==> config.mk <==
export PLATFORM = asap7
export DESIGN_NAME = reg_sequencer
export DESIGN_NICKNAME = d
export VERILOG_FILES = /design/src/rtl/reg_seq_pkg.sv /design/src/rtl/seq_alu.sv /design/src/rtl/reg_sequencer.sv
export SDC_FILE = /design/constraint.sdc
export NUM_CORES = 1
export LEC_CHECK = 0
export BUFFER_PORTS_ARGS = -buffer_cell BUFx2_ASAP7_75t_R
export CELL_PAD_IN_SITES_DETAIL_PLACEMENT = 0
export CELL_PAD_IN_SITES_GLOBAL_PLACEMENT = 1
export CORE_MARGIN = 0.75
export CORE_UTILIZATION = 46
export CORNER = TC
export CTS_CLUSTER_SIZE = 20
export DETAILED_ROUTE_END_ITERATION = 7
export HOLD_SLACK_MARGIN = 10.0
export PLACE_DENSITY = 0.82
export SLEW_MARGIN = 10
export SYNTH_ARGS = -nofsm -noshare
export SYNTH_HDL_FRONTEND = slang
export SYNTH_SLANG_ARGS = --single-unit
==> constraint.sdc <==
# times in ps, capacitances in fF
create_clock -name clk -period 470 [get_ports clk]
set_clock_uncertainty 10 [all_clocks]
set_input_delay 23.5 -clock clk [delete_from_list [all_inputs] [get_ports clk]]
set_output_delay 23.5 -clock clk [all_outputs]
set_load 1 [all_outputs]
==> src/rtl/reg_seq_pkg.sv <==
// Shared definitions for the register sequencer: opcode values, FSM state
// encoding, instruction field positions and small opcode classifiers.
// All vectors use ascending ranges, so index 0 is the most significant bit.
package reg_seq_pkg;

   localparam int INSTR_W = 16;
   localparam int OPC_W   = 4;
   localparam int FIELD_W = 4;
   localparam int IMM_W   = 8;

   // Field positions inside instr[0:15]; imm overlaps srcA/srcB.
   localparam int OPC_FIRST  = 0;
   localparam int OPC_LAST   = 3;
   localparam int DST_FIRST  = 4;
   localparam int DST_LAST   = 7;
   localparam int SRCA_FIRST = 8;
   localparam int SRCA_LAST  = 11;
   localparam int SRCB_FIRST = 12;
   localparam int SRCB_LAST  = 15;
   localparam int IMM_FIRST  = 8;
   localparam int IMM_LAST   = 15;

   // Opcode values; 10..15 are undefined and behave as NOP.
   localparam logic [0:OPC_W-1] OP_NOP = 4'd0;
   localparam logic [0:OPC_W-1] OP_ADD = 4'd1;
   localparam logic [0:OPC_W-1] OP_SUB = 4'd2;
   localparam logic [0:OPC_W-1] OP_AND = 4'd3;
   localparam logic [0:OPC_W-1] OP_OR  = 4'd4;
   localparam logic [0:OPC_W-1] OP_XOR = 4'd5;
   localparam logic [0:OPC_W-1] OP_MOV = 4'd6;
   localparam logic [0:OPC_W-1] OP_LDI = 4'd7;
   localparam logic [0:OPC_W-1] OP_SHL = 4'd8;
   localparam logic [0:OPC_W-1] OP_SHR = 4'd9;

   // Sequencer FSM: one instruction every four cycles.
   typedef enum logic [0:1] {
      IDLE = 2'd0,
      READ = 2'd1,
      EXEC = 2'd2,
      WB   = 2'd3
   } state_t;

   // Opcodes that produce a register write (ADD .. SHR).
   function automatic logic op_writes(input logic [0:OPC_W-1] op);
      return (op >= OP_ADD) && (op <= OP_SHR);
   endfunction

   // Opcodes outside the defined set.
   function automatic logic op_illegal(input logic [0:OPC_W-1] op);
      return op > OP_SHR;
   endfunction

endpackage

==> src/rtl/seq_alu.sv <==
// Combinational ALU for the register sequencer. Flags that an opcode does
// not define are passed through from carry_in so the caller can register
// carry_out unconditionally.
module seq_alu
   import reg_seq_pkg::*;
#(
   parameter int DATA_W = 8
) (
   input  logic [0:OPC_W-1]  op,
   input  logic [0:DATA_W-1] a,
   input  logic [0:DATA_W-1] b,
   input  logic [0:DATA_W-1] imm,
   input  logic              carry_in,
   output logic [0:DATA_W-1] result,
   output logic              carry_out
);

   // One extra leading bit holds the ADD carry-out / SUB borrow.
   logic [0:DATA_W] sum_ext;
   logic [0:DATA_W] diff_ext;

   assign sum_ext  = {1'b0, a} + {1'b0, b};
   assign diff_ext = {1'b0, a} - {1'b0, b};

   // Opcode decode; result wraps modulo 2^DATA_W, carry kept unless defined.
   always_comb begin
      result    = '0;
      carry_out = carry_in;
      case (op)
         OP_ADD: begin
            result    = sum_ext[1:DATA_W];
            carry_out = sum_ext[0];
         end
         OP_SUB: begin
            result    = diff_ext[1:DATA_W];
            carry_out = diff_ext[0];
         end
         OP_AND: result = a & b;
         OP_OR:  result = a | b;
         OP_XOR: result = a ^ b;
         OP_MOV: result = a;
         OP_LDI: result = imm;
         OP_SHL: begin
            result    = {a[1:DATA_W-1], 1'b0};
            carry_out = a[0];
         end
         OP_SHR: begin
            result    = {1'b0, a[0:DATA_W-2]};
            carry_out = a[DATA_W-1];
         end
         default: begin
            result    = '0;
            carry_out = carry_in;
         end
      endcase
   end

endmodule

==> src/rtl/reg_sequencer.sv <==
// Four-phase instruction sequencer driving an external register file:
// accept in IDLE, read operands in READ, compute in EXEC, write back in WB.
module reg_sequencer
   import reg_seq_pkg::*;
#(
   parameter int DATA_W = 8,
   parameter int SEL_W  = 4
) (
   input  logic              clk,
   input  logic              rst,
   input  logic              instr_valid,
   input  logic [0:15]       instr,
   output logic              instr_ready,
   input  logic [0:DATA_W-1] A,
   input  logic [0:DATA_W-1] B,
   output logic [0:SEL_W-1]  A_sel,
   output logic [0:SEL_W-1]  B_sel,
   output logic [0:SEL_W-1]  replaceSel,
   output logic [0:DATA_W-1] replaceData,
   output logic              wr_en,
   output logic              done,
   output logic              carry,
   output logic              zero,
   output logic              illegal
);

   state_t              state_reg;
   state_t              state_next;
   logic [0:INSTR_W-1]  instr_reg;
   logic [0:DATA_W-1]   a_reg;
   logic [0:DATA_W-1]   b_reg;
   logic [0:DATA_W-1]   result_reg;
   logic                carry_reg;
   logic                zero_reg;
   logic [0:SEL_W-1]    a_sel_reg;
   logic [0:SEL_W-1]    b_sel_reg;

   logic [0:OPC_W-1]    op;
   logic [0:SEL_W-1]    dst;
   logic [0:SEL_W-1]    src_a;
   logic [0:SEL_W-1]    src_b;
   logic [0:DATA_W-1]   imm_ext;
   logic [0:DATA_W-1]   alu_result;
   logic                alu_carry;
   logic                zero_next;
   logic                accept;

   // Field extraction from the latched instruction.
   assign op      = instr_reg[OPC_FIRST:OPC_LAST];
   assign dst     = SEL_W'(instr_reg[DST_FIRST:DST_LAST]);
   assign src_a   = SEL_W'(instr_reg[SRCA_FIRST:SRCA_LAST]);
   assign src_b   = SEL_W'(instr_reg[SRCB_FIRST:SRCB_LAST]);
   assign imm_ext = DATA_W'(instr_reg[IMM_FIRST:IMM_LAST]);

   assign accept = instr_valid & instr_ready;

   // Write port mirrors the latched destination and result; wr_en qualifies it.
   assign replaceSel  = dst;
   assign replaceData = result_reg;
   assign carry       = carry_reg;
   assign zero        = zero_reg;

   seq_alu #(
      .DATA_W (DATA_W)
   ) u_alu (
      .op        (op),
      .a         (a_reg),
      .b         (b_reg),
      .imm       (imm_ext),
      .carry_in  (carry_reg),
      .result    (alu_result),
      .carry_out (alu_carry)
   );

   // Zero only follows instructions that actually write a register.
   assign zero_next = op_writes(op) ? (alu_result == '0) : zero_reg;

   // State register; reset abandons any in-flight instruction immediately.
   always_ff @(posedge clk or posedge rst) begin
      if (rst) begin
         state_reg <= IDLE;
      end else begin
         state_reg <= state_next;
      end
   end

   // Next-state logic and per-state strobes/selects.
   always_comb begin
      state_next  = state_reg;
      instr_ready = 1'b0;
      wr_en       = 1'b0;
      done        = 1'b0;
      illegal     = 1'b0;
      A_sel       = a_sel_reg;
      B_sel       = b_sel_reg;
      case (state_reg)
         IDLE: begin
            instr_ready = ~rst;
            if (instr_valid && !rst) begin
               state_next = READ;
            end
         end
         READ: begin
            A_sel      = src_a;
            B_sel      = src_b;
            state_next = EXEC;
         end
         EXEC: begin
            A_sel      = src_a;
            B_sel      = src_b;
            state_next = WB;
         end
         WB: begin
            done       = 1'b1;
            wr_en      = op_writes(op);
            illegal    = op_illegal(op);
            state_next = IDLE;
         end
         default: begin
            state_next = IDLE;
         end
      endcase
   end

   // Datapath: latch instruction, capture operands, then result and flags.
   always_ff @(posedge clk or posedge rst) begin
      if (rst) begin
         instr_reg  <= '0;
         a_reg      <= '0;
         b_reg      <= '0;
         result_reg <= '0;
         carry_reg  <= 1'b0;
         zero_reg   <= 1'b0;
         a_sel_reg  <= '0;
         b_sel_reg  <= '0;
      end else begin
         case (state_reg)
            IDLE: begin
               if (accept) begin
                  instr_reg <= instr;
               end
            end
            READ: begin
               a_reg     <= A;
               b_reg     <= B;
               a_sel_reg <= src_a;
               b_sel_reg <= src_b;
            end
            EXEC: begin
               result_reg <= alu_result;
               carry_reg  <= alu_carry;
               zero_reg   <= zero_next;
            end
            default: begin
            end
         endcase
      end
   end

endmodule

# ---- Word-level counts from Yosys, hierarchy flattened
# Cells that the tools add are included.
dict set report classes {
  n_reduce_logical 10
  eq_ne 13
  add_sub_neg 2
  bitwise_logic 5
  n_mux 10
  n_lt_le_gt_ge 3
}
# op count
set op_table {}
lappend op_table {{$pmux 8 s9} 1}
lappend op_table {{$eq 4x3->1 const B} 4}
lappend op_table {{$add 8x8->9} 1}
lappend op_table {{$sub 8x8->9} 1}
lappend op_table {{$and 8x8->8} 1}
lappend op_table {{$eq 4x2->1 const B} 2}
lappend op_table {{$eq 4x4->1 const B} 2}
lappend op_table {{$logic_not 8->1} 1}
lappend op_table {{$mux 4} 2}
lappend op_table {{$or 8x8->8} 1}
lappend op_table {{$pmux 2 s4} 1}
lappend op_table {{$xor 8x8->8} 1}
lappend op_table {{$reduce_and 2->1} 3}
lappend op_table {{$eq 2x2->1 const B} 2}
lappend op_table {{$eq 4x1->1 const B} 1}
lappend op_table {{$ge 4x1->1 const B} 1}
lappend op_table {{$gt 4x4->1 const B} 1}
lappend op_table {{$le 4x4->1 const B} 1}
lappend op_table {{$mux 1} 4}
lappend op_table {{$pmux 1 s4} 1}
lappend op_table {{$reduce_bool 4->1} 1}
lappend op_table {{$eq 2x1->1 const B} 1}
lappend op_table {{$logic_and 1x1->1} 2}
lappend op_table {{$logic_not 2->1} 1}
lappend op_table {{other kinds (6)} 6}
dict set report totals {
  inputBits 35
  word_cells 52
  reg_bits 52
  out_inout_bits 26
}

# ---- Longest topological paths before layout
# Gate-level depths: netlist (run 1).
dict set report logic_depth {
  ltp_word 4
  mapped_depth 12
  depth_no_buf 11
}

# ---- By module
# A second synthesis (run 1) with hierarchy kept.
dict set report unflattened {
  cells_unflattened 424
  area_unflattened_um2 55.681
}
# module cells_per_inst area_per_inst_um2 n_inst seq_area_each_um2
set modules_own_cells {}
lappend modules_own_cells {reg_sequencer 249 35.925 1 19.712}
lappend modules_own_cells {seq_alu 175 19.756 1 0.000}

# ---- Least setup slack after synthesis (run 1)
# No wires, ideal clock.
dict set report synth_path {
  path_kind {flip-flop to flip-flop}
  start {register a_reg[7] (netlist bit)}
  end {register zero_reg (netlist: zero)}
  arrival_time_ps 413.3
  stages_incl_launch_ff 13
  setup_ps 19.0
  period_less_slack_ps 442.3
  required_time_ps 441.0
  path_buffers 1
  path_slack_ps 27.7
  path_cell_list {DFFASRHQNx1 > BUFx2 > OA221x2 > AO221x1 > INVx1 > FAx1 > MAJx2 > MAJx2 > XNOR2x2 > OA211x2 > OA211x2 > AND5x1 > AO31x2}
}
dict set report synth_via {
  elab_chain_len 3
  elab_cells_between_ends 7
  cone_classes {add/sub: 2; mux: 1; bitwise: 3; reduce/logical: 1}
}
# item line_no
set synth_rtl {}
lappend synth_rtl {{start, declared} reg_sequencer.sv:30} ;# logic [0:DATA_W-1] a_reg;
lappend synth_rtl {{start signal, assigned} reg_sequencer.sv:129} ;# a_reg <= '0;
lappend synth_rtl {{start signal, assigned} reg_sequencer.sv:144} ;# a_reg <= A;
lappend synth_rtl {{$sub 8x8->9, or another cell as far along} seq_alu.sv:23} ;# assign diff_ext = {1'b0, a} - {1'b0, b};
lappend synth_rtl {{$pmux 8 s9 *} seq_alu.sv:29} ;# case (op)
lappend synth_rtl {{$logic_not 8->1 *} reg_sequencer.sv:76} ;# assign zero_next = op_writes(op) ? (alu_result == '0) : zero_reg;
lappend synth_rtl {{end signal, assigned} reg_sequencer.sv:152} ;# zero_reg <= zero_next;
lappend synth_rtl {{end, declared} reg_sequencer.sv:34} ;# logic zero_reg;
# Mark *: on every way between the ends. The rest lies on a longest branch, timed or not.
# A chain may end at the register's enable or synchronous reset.

# ---- Final worst setup path (run 1)
dict set report layout_path {
  start {register b_reg[5] (netlist bit)}
  end {register zero_reg (netlist: zero)}
}
dict set report layout_via {
  elab_chain_len 3
  elab_cells_between_ends 7
  cone_classes {add/sub: 2; mux: 1; bitwise: 3; reduce/logical: 1}
}
# item line_no
set layout_rtl {}
lappend layout_rtl {{start, declared} reg_sequencer.sv:31} ;# logic [0:DATA_W-1] b_reg;
lappend layout_rtl {{start signal, assigned} reg_sequencer.sv:130} ;# b_reg <= '0;
lappend layout_rtl {{start signal, assigned} reg_sequencer.sv:145} ;# b_reg <= B;
lappend layout_rtl {{$sub 8x8->9, or another cell as far along} seq_alu.sv:23}
lappend layout_rtl {{$pmux 8 s9 *} seq_alu.sv:29}
lappend layout_rtl {{$logic_not 8->1 *} reg_sequencer.sv:76}
# Marked as above.

==> impl_results.md, run 1 <==
* Synthesized flop and latch total at 52
* N_diodes at 0
* Placer Congestion at 0.594
* Filler instances at 689
* Outcome: completed
* Max reg flops at 16
* Cell Area, Synth at 57.3 um^2
* Vias per cell at 6.92
* GRT Util Overall at 10.1%
* Cts repair resizes at 0
* Vias in the first global route at 4476
* FF-to-FF Start: b_reg[5]$_DFFE_PP0P_
* Later-pin clock latency in the skew report at 63 ps
* Crit path buffers/inverters at 1
* Final net count at 641
* Placeable Area at 123 um^2
* Final hold violations at 0
* # H-tree levels at 2
* Clk slew on worst S/H paths at 32 ps
* Clock Path Buffers at 2
* Fmax at 2200 MHz
* Max Slew Vio Count at 0
* Final non-filler cell area at 71.8 um^2
* Congestion Overflow GR at 0
* DR WL/cell at 1.91 um
* Hold path endpoint: a_reg[5]$_DFFE_PP0P_
* Final worst-path setup slack at 14.8 ps
* CTS tree: built
* Simple-gate share of the synthesized area at 21.4%
* Min-delay worst type: in -> reg
* R2r setup slk at 15 ps
* XOR/XNOR share of the synthesized area at 3.66%
* Cell leakage power at 51.7 nW
* Die Height at 12.7 um
* DR pass1 iterations at 4
* Worst R2R End: zero$_DFFE_PP0P_
* CTS Hold Buffers Added at 87
* TNS Setup at 0 ps
* Routed wire length at 1310 um
* Placement row count at 41
* Maximum fanout along the worst path at 9
* Starting density of the core at 46.6%
* IO buf count at 60
* Adder-Cell Fraction of Synth Area at 2.90%
* Most frequent cells in the layout: BUFx2 (147), OA21x2 (52), DFFASRHQNx1 (52), TIEHIx1 (52), INVx1 (37)
* Register area share after synthesis at 34.4%
* First-pass GRT wire length at 2130 um
* Die Wd at 12.7 um
* Final setup fails at 0
* Worst Setup Start Kind: flip-flop
* Power Density at 16500 nW/um^2
* TritonCTS Buffers at 5
* Final Cycle Share at 96.9%
* Synth warnings at 1
* Mapped Cells at 420
* Vias after detailed routing at 4744
* Total I/O pin count at 61
* Fin Hold WS at 14.7 ps
* Clock Tree Root: BUFx4
* RSZ-0062 raised after global routing: false
* Max Cap Viol at 0
* Largest net degree at the start of global routing at 53
* CTS sink count at 52
* Worst EP arrival at 493 ps
* Antenna-violating nets left at 0
* Critical path cell sequence: OA221x2 -> AO221x1 -> INVx1 -> FAx1 -> MAJx2 -> MAJx2 -> XNOR2x2 -> OA211x2 -> OA211x2 -> AND5x1 -> AO31x2
* Setup Crit Path Kind: reg -> reg
* Synth Area per Inst at 0.137 um^2
* DRC at 0
* Placed Area at 64.4 um^2
* CP Data Required Time at 507 ps
* CP Capture Type: flip-flop
* Worst Min Path Start: A[5]
* Primary FF master, synth: DFFASRHQNx1
* Peak VDD IR at 0.00835 V
* Cells on worst reg2reg path at 11
* Share of cells above drive strength 1 at 51.3%
* DR iter-0 viols at 125
* Synth async-reset ratio at 100%
* Final min period at 455 ps
* Post-DP HPWL at 933 um
* Area Overhead vs Synth at 25.2%
* Largest family of logic cells by synthesized area: compound AO/OA/AOI/OAI gates
* Worst-margin pin slew at 156 ps
* Relative slew margins at 51.2%
* Commonest non-fill, non-tap cell in the layout: BUFx2
* CP max stage cell: DFFASRHQNx1
* Post-synthesis compound-gate area fraction at 28.9%
* Post-synth cell types at 42
* Crit path max-delay family: compound AO/OA/AOI/OAI gates
* Full die area at 160 um^2
* Worst hold stages at 6
* Delay of the slowest critical-path stage at 91 ps
* Pre-CTS setup slack at 21.0 ps
* Postcts setup bufs at 0
-- worst max path at each step --
stage	from	end	slack (ps)	cells past startpoint
floorplan	a_reg[7]$_DFFE_PP0P_	zero$_DFFE_PP0P_	28	12
global placement	b_reg[5]$_DFFE_PP0P_	zero$_DFFE_PP0P_	27	11
detailed placement	b_reg[5]$_DFFE_PP0P_	zero$_DFFE_PP0P_	21	11
CTS	b_reg[5]$_DFFE_PP0P_	zero$_DFFE_PP0P_	15	11
global route	b_reg[5]$_DFFE_PP0P_	zero$_DFFE_PP0P_	5	11
finish	b_reg[5]$_DFFE_PP0P_	zero$_DFFE_PP0P_	15	11
-- where the power goes --
| group | total [W] | internal, W | switching (W) |
|---|---|---|---|
| combinational | 0.000795 | 0.000417 | 0.000377 |
| sequential | 0.000320 | 0.000230 | 0.0000898 |
| clock | 0.0000730 | 0.0000237 | 0.0000493 |
-- synthesized netlist by cell type (all sizes together), types with 3 or more instances --
library cell,n,share of area (%)
DFFASRHQN,52,34
OR3,23,3.7
AO221,6,1.5
OA22,6,1.5
OR2,8,1.2
AO21,14,2.1
NAND2,37,5.8
OA211,12,2.4
OA31,3,1.1
AOI21,22,4.5
OA222,11,3.4
BUF,36,5.5
MAJ,8,1.8
NOR2,9,1.4
INV,40,3.3
AND3,19,2.9
XOR2,4,1.1
OR4,11,2.1
AND2,13,2.0
AND4,6,1.1
XNOR2,9,2.5
OA21,52,9.3
OR5,4,0.81
FA,3,1.1
-- cell families after synthesis --
group | count (synthesis)
buffers and inverters | 76
XOR/XNOR | 13
AND/OR/NAND/NOR | 132
adder cells (fa/ha/maj) | 11
AO/OA/AOI/OAI | 135
other | 1
flip-flops | 52
-- routing by layer --
metal	global-route usage (%)	up-vias	routed length, um
M4	2.12	52	103
M7	0	-	0
M2	23.2	2630	492
M5	2.14	0	38
M6	0	0	0
M1	-	1801	-
M3	21.5	261	673
-- stage by stage --
step,total power (W),util [%],instances
6_report,0.00119,58.3,686
5_1_grt,0.00123,58.3,686
4_1_cts,0.00119,58.3,686
3_5_place_dp,0.00108,52.3,591
3_3_place_gp,0.00107,52.3,591
2_1_floorplan,0.000988,-,471
-- final cells by class --
type                       count  area (um^2)  area share (%)
multi-input combinational    291         32.6            45.3
tap                           82         2.39            3.33
clock buffer                   5        0.510           0.711
timing repair buffer         161         11.9            16.6
inverter                      40         1.88            2.62
clock inverter                 3        0.525           0.731
sequential                    52         19.7            27.5
tie                           52         2.27            3.17
-- worst min-delay path: stages --
cell     delay [ps]
BUFx2            15
BUFx2            17
BUFx2            18
NOR2x1            9
BUFx2            17
AOI21x1           7
Note: power is estimated with default switching activity, not from simulation.
==> run 2, diff against run 1 <==
- ABC_AREA: unset -> 1
- CELL_PAD_IN_SITES_DETAIL_PLACEMENT: 0 -> unset
- CELL_PAD_IN_SITES_GLOBAL_PLACEMENT: 1 -> unset
- PLACE_DENSITY: 0.82 -> 0.69
==> run 2 against run 1 <==
Sequential cell count unchanged; global-route usage decreased by 0.13 points; wire length decreased by 1.6%; worst hold slack got worse by 0.56 ps; clock-buffer cell count unchanged; first-iteration DRC count decreased by 42%; non-clock buffer count decreased by 12; critical path depth decreased by 4; sequential share of layout area decreased by 0.96 points.
==> impl_results.md, run 2 <==
* Psw at 0.000601 W
* Routed wire length at 1290 um
* Mapped Cells at 470
* Synthesized flop and latch total at 52
* Total I/O pin count at 61
* Relative slew margins at 47.1%
* Most frequent cells in the layout: BUFx2 (145), NAND2x1 (59), AO21x1 (54), DFFASRHQNx1 (52), TIEHIx1 (52)
* Worst Min Path Start: A[0]
* Clock Path Buffers at 2
* Final non-filler cell area at 74.4 um^2
* Worst R2R End: zero$_DFFE_PP0P_
* Hold path endpoint: a_reg[0]$_DFFE_PP0P_
* Full die area at 166 um^2
* First-pass GRT wire length at 2130 um
* # H-tree levels at 2
* Delay of the slowest critical-path stage at 97 ps
* Primary FF master, synth: DFFASRHQNx1
* Placed insts at 649
* M4 Routed Length at 132 um
* Worst Setup Start Kind: flip-flop
* Storage element area at 19.7 um^2
* Area Overhead vs Synth at 24.9%
* Cell leakage power at 52.4 nW
* IO buf count at 60
* Worst hold stages at 5
* Vias after detailed routing at 4776
* CTS sink count at 52
* Die Height at 12.9 um
* Max Slew Vio Count at 0
* Synth warnings at 1
* Synth cell count leaders: NAND2x1 (59), AO21x1 (54), DFFASRHQNx1 (52)
* Largest net degree at the start of global routing at 53
* Part of the power in the clock network at 6.0%
* Critical path startpoint: state_reg[1]$_DFFE_PP0P_
* Outcome: completed
* Fmax at 2280 MHz
* Worst-margin pin slew at 169 ps
* Post-synth cell types at 39
* Top cells by area, synth: DFFASRHQNx1 (33%), NAND2x1 (8.7%), AO21x1 (7.9%)
* Comb power frac at 68.5%
* Final Cycle Share at 93.5%
* Most common cell in the netlist: NAND2x1
* Fin Hold WS at 14.2 ps
* FF-to-FF Start: a_reg[5]$_DFFE_PP0P_
* M3 Wirelength at 659 um
* Final hold violations at 0
* Max Cap Viol at 0
* DR WL/cell at 1.73 um
* Cells on worst reg2reg path at 13
* Commonest non-fill, non-tap cell in the layout: BUFx2
* Synth Area per Inst at 0.127 um^2
* Setup Crit Path Kind: reg -> out
* Final worst-path setup slack at 30.5 ps
* TNS Setup at 0 ps
* Clock Tree Root: BUFx4
* Sw Ratio at 51.6%
* Final setup fails at 0
* Starting density of the core at 47.5%
* Cts repair resizes at 0
* Maximum fanout along the worst path at 16
* Most frequent CP cell: NOR2x1
* Share of cells above drive strength 1 at 35.2%
* CP max stage cell: DFFASRHQNx1
* Die Wd at 12.9 um
* Area occupied by multi-input gates at 34.8 um^2
* Placed Area at 67.4 um^2
* Vias in the first global route at 4530
* Critical path cell sequence: BUFx3 -> NOR2x1 -> INVx2 -> NAND2x1 -> NOR2x1 -> AO21x1 -> BUFx2
* Final min period at 440 ps
* Vias per cell at 6.44
* Cell Area, Synth at 59.6 um^2
* DR iter-0 viols at 72
* Min-delay worst type: in -> reg
* Finished Layout Cells at 742
* N_diodes at 0
* GRT Util Overall at 9.93%
* Placer Congestion at 0.602
* Final net count at 697
* Filler instances at 667
* Worst EP arrival at 406 ps
* Post-DP HPWL at 973 um
* TritonCTS Buffers at 5
* Max reg flops at 16
* Synth async-reset ratio at 100%
* Congestion Overflow GR at 0
* Placement row count at 41
* R2r setup slk at 60 ps
* Later-pin clock latency in the skew report at 61 ps
* CP Data Required Time at 437 ps
* Pre-CTS setup slack at 64.4 ps
* Reg power frac at 25.5%
* Peak VDD IR at 0.00387 V
* Clk slew on worst S/H paths at 32 ps
* CTS Hold Buffers Added at 85
* Power Density at 15700 nW/um^2
* DRC at 0
* Postcts setup bufs at 0
* Register area share after synthesis at 33.1%
* Highest routed layer: M5
* CP Capture Type: output pin
* Crit path max-delay family: simple AND/OR/NAND/NOR gates
* RSZ-0062 raised after global routing: false
* CTS tree: built
* M2 wire length at 466 um
* DR pass1 iterations at 4
* Yosys top cell by area: DFFASRHQNx1
* Placeable Area at 126 um^2
* Synth top area share at 33.1%
* P_int at 0.000564 W
* Antenna-violating nets left at 0
* Crit path buffers/inverters at 3
-- run 2: cell types whose count changed in the layout (fill, tap and decap cells not counted), sizes merged, moves of 19 or more --
cell and delta:
OR3 -19, NAND2 +31, OA21 -35, NOR2 +51
INV +28, AO21 +41
-- run 2: logic make-up after synthesis --
family                     after synthesis  synth area share [%]
adders and majority gates                7                  1.91
xor gates and xnor gates                 3                 0.832
AOI/OAI and AO/OA                      122                  21.8
other                                    1                0.0734
buffers and inverters                   85                  8.39
and+or+nand+nor                        200                  33.9
DFF                                     52                  33.1
-- run 2: worst max-delay path by stage --
stage | cells past startpoint | slack (ps) | endpoint
6_report | 7 | 30 | A_sel[0]
5_1_grt | 7 | 14 | B_sel[1]
4_1_cts | 7 | 31 | B_sel[1]
3_5_place_dp | 13 | 64 | zero$_DFFE_PP0P_
3_3_place_gp | 13 | 71 | zero$_DFFE_PP0P_
2_1_floorplan | 13 | 85 | zero$_DFFE_PP0P_
-- run 2: routing by layer --
layer | vias to the layer above | global-route usage, %
M1 | 1851 | -
M2 | 2586 | 22.4
M3 | 305 | 21.4
M4 | 34 | 2.55
M5 | 0 | 1.79
M6 | 0 | 0
M7 | - | 0
-- run 2: power by group through the flow --
stage               registers, W  clock network [W]  logic (W)
global route            0.000303          0.0000741   0.000839
detailed placement      0.000302                  0   0.000777
CTS                     0.000297          0.0000709   0.000799
finish                  0.000297          0.0000701   0.000798
floorplan               0.000283                  0   0.000692
global placement        0.000300                  0   0.000772
-- run 2: through the flow --
| stage | power (W) | utilization, % |
|---|---|---|
| floorplan | 0.000975 | - |
| global placement | 0.00107 | 53.7 |
| detailed placement | 0.00108 | 53.7 |
| CTS | 0.00117 | 59.3 |
| global route | 0.00122 | 59.3 |
| finish | 0.00117 | 59.3 |
-- run 2: worst reg2reg max path, delay by kind of cell, from the launching register on --
kind                     cells  stage delay (ps)
AO/OA/AOI/OAI                3               50
adder cells (fa/ha/maj)      1               68
buffers and inverters        2               43
flip-flops                   1               90
AND/OR/NAND/NOR              7              148
-- run 2: layout make-up --
| class | count | area share, % |
|---|---|---|
| repair buffers | 149 | 14.7 |
| inverters | 67 | 4.70 |
| clock inverters | 3 | 0.372 |
| well taps | 82 | 3.21 |
| flip-flops and latches | 52 | 26.5 |
| clock buffers | 5 | 0.686 |
| tie cells | 52 | 3.06 |
| multi-input cells | 332 | 46.8 |
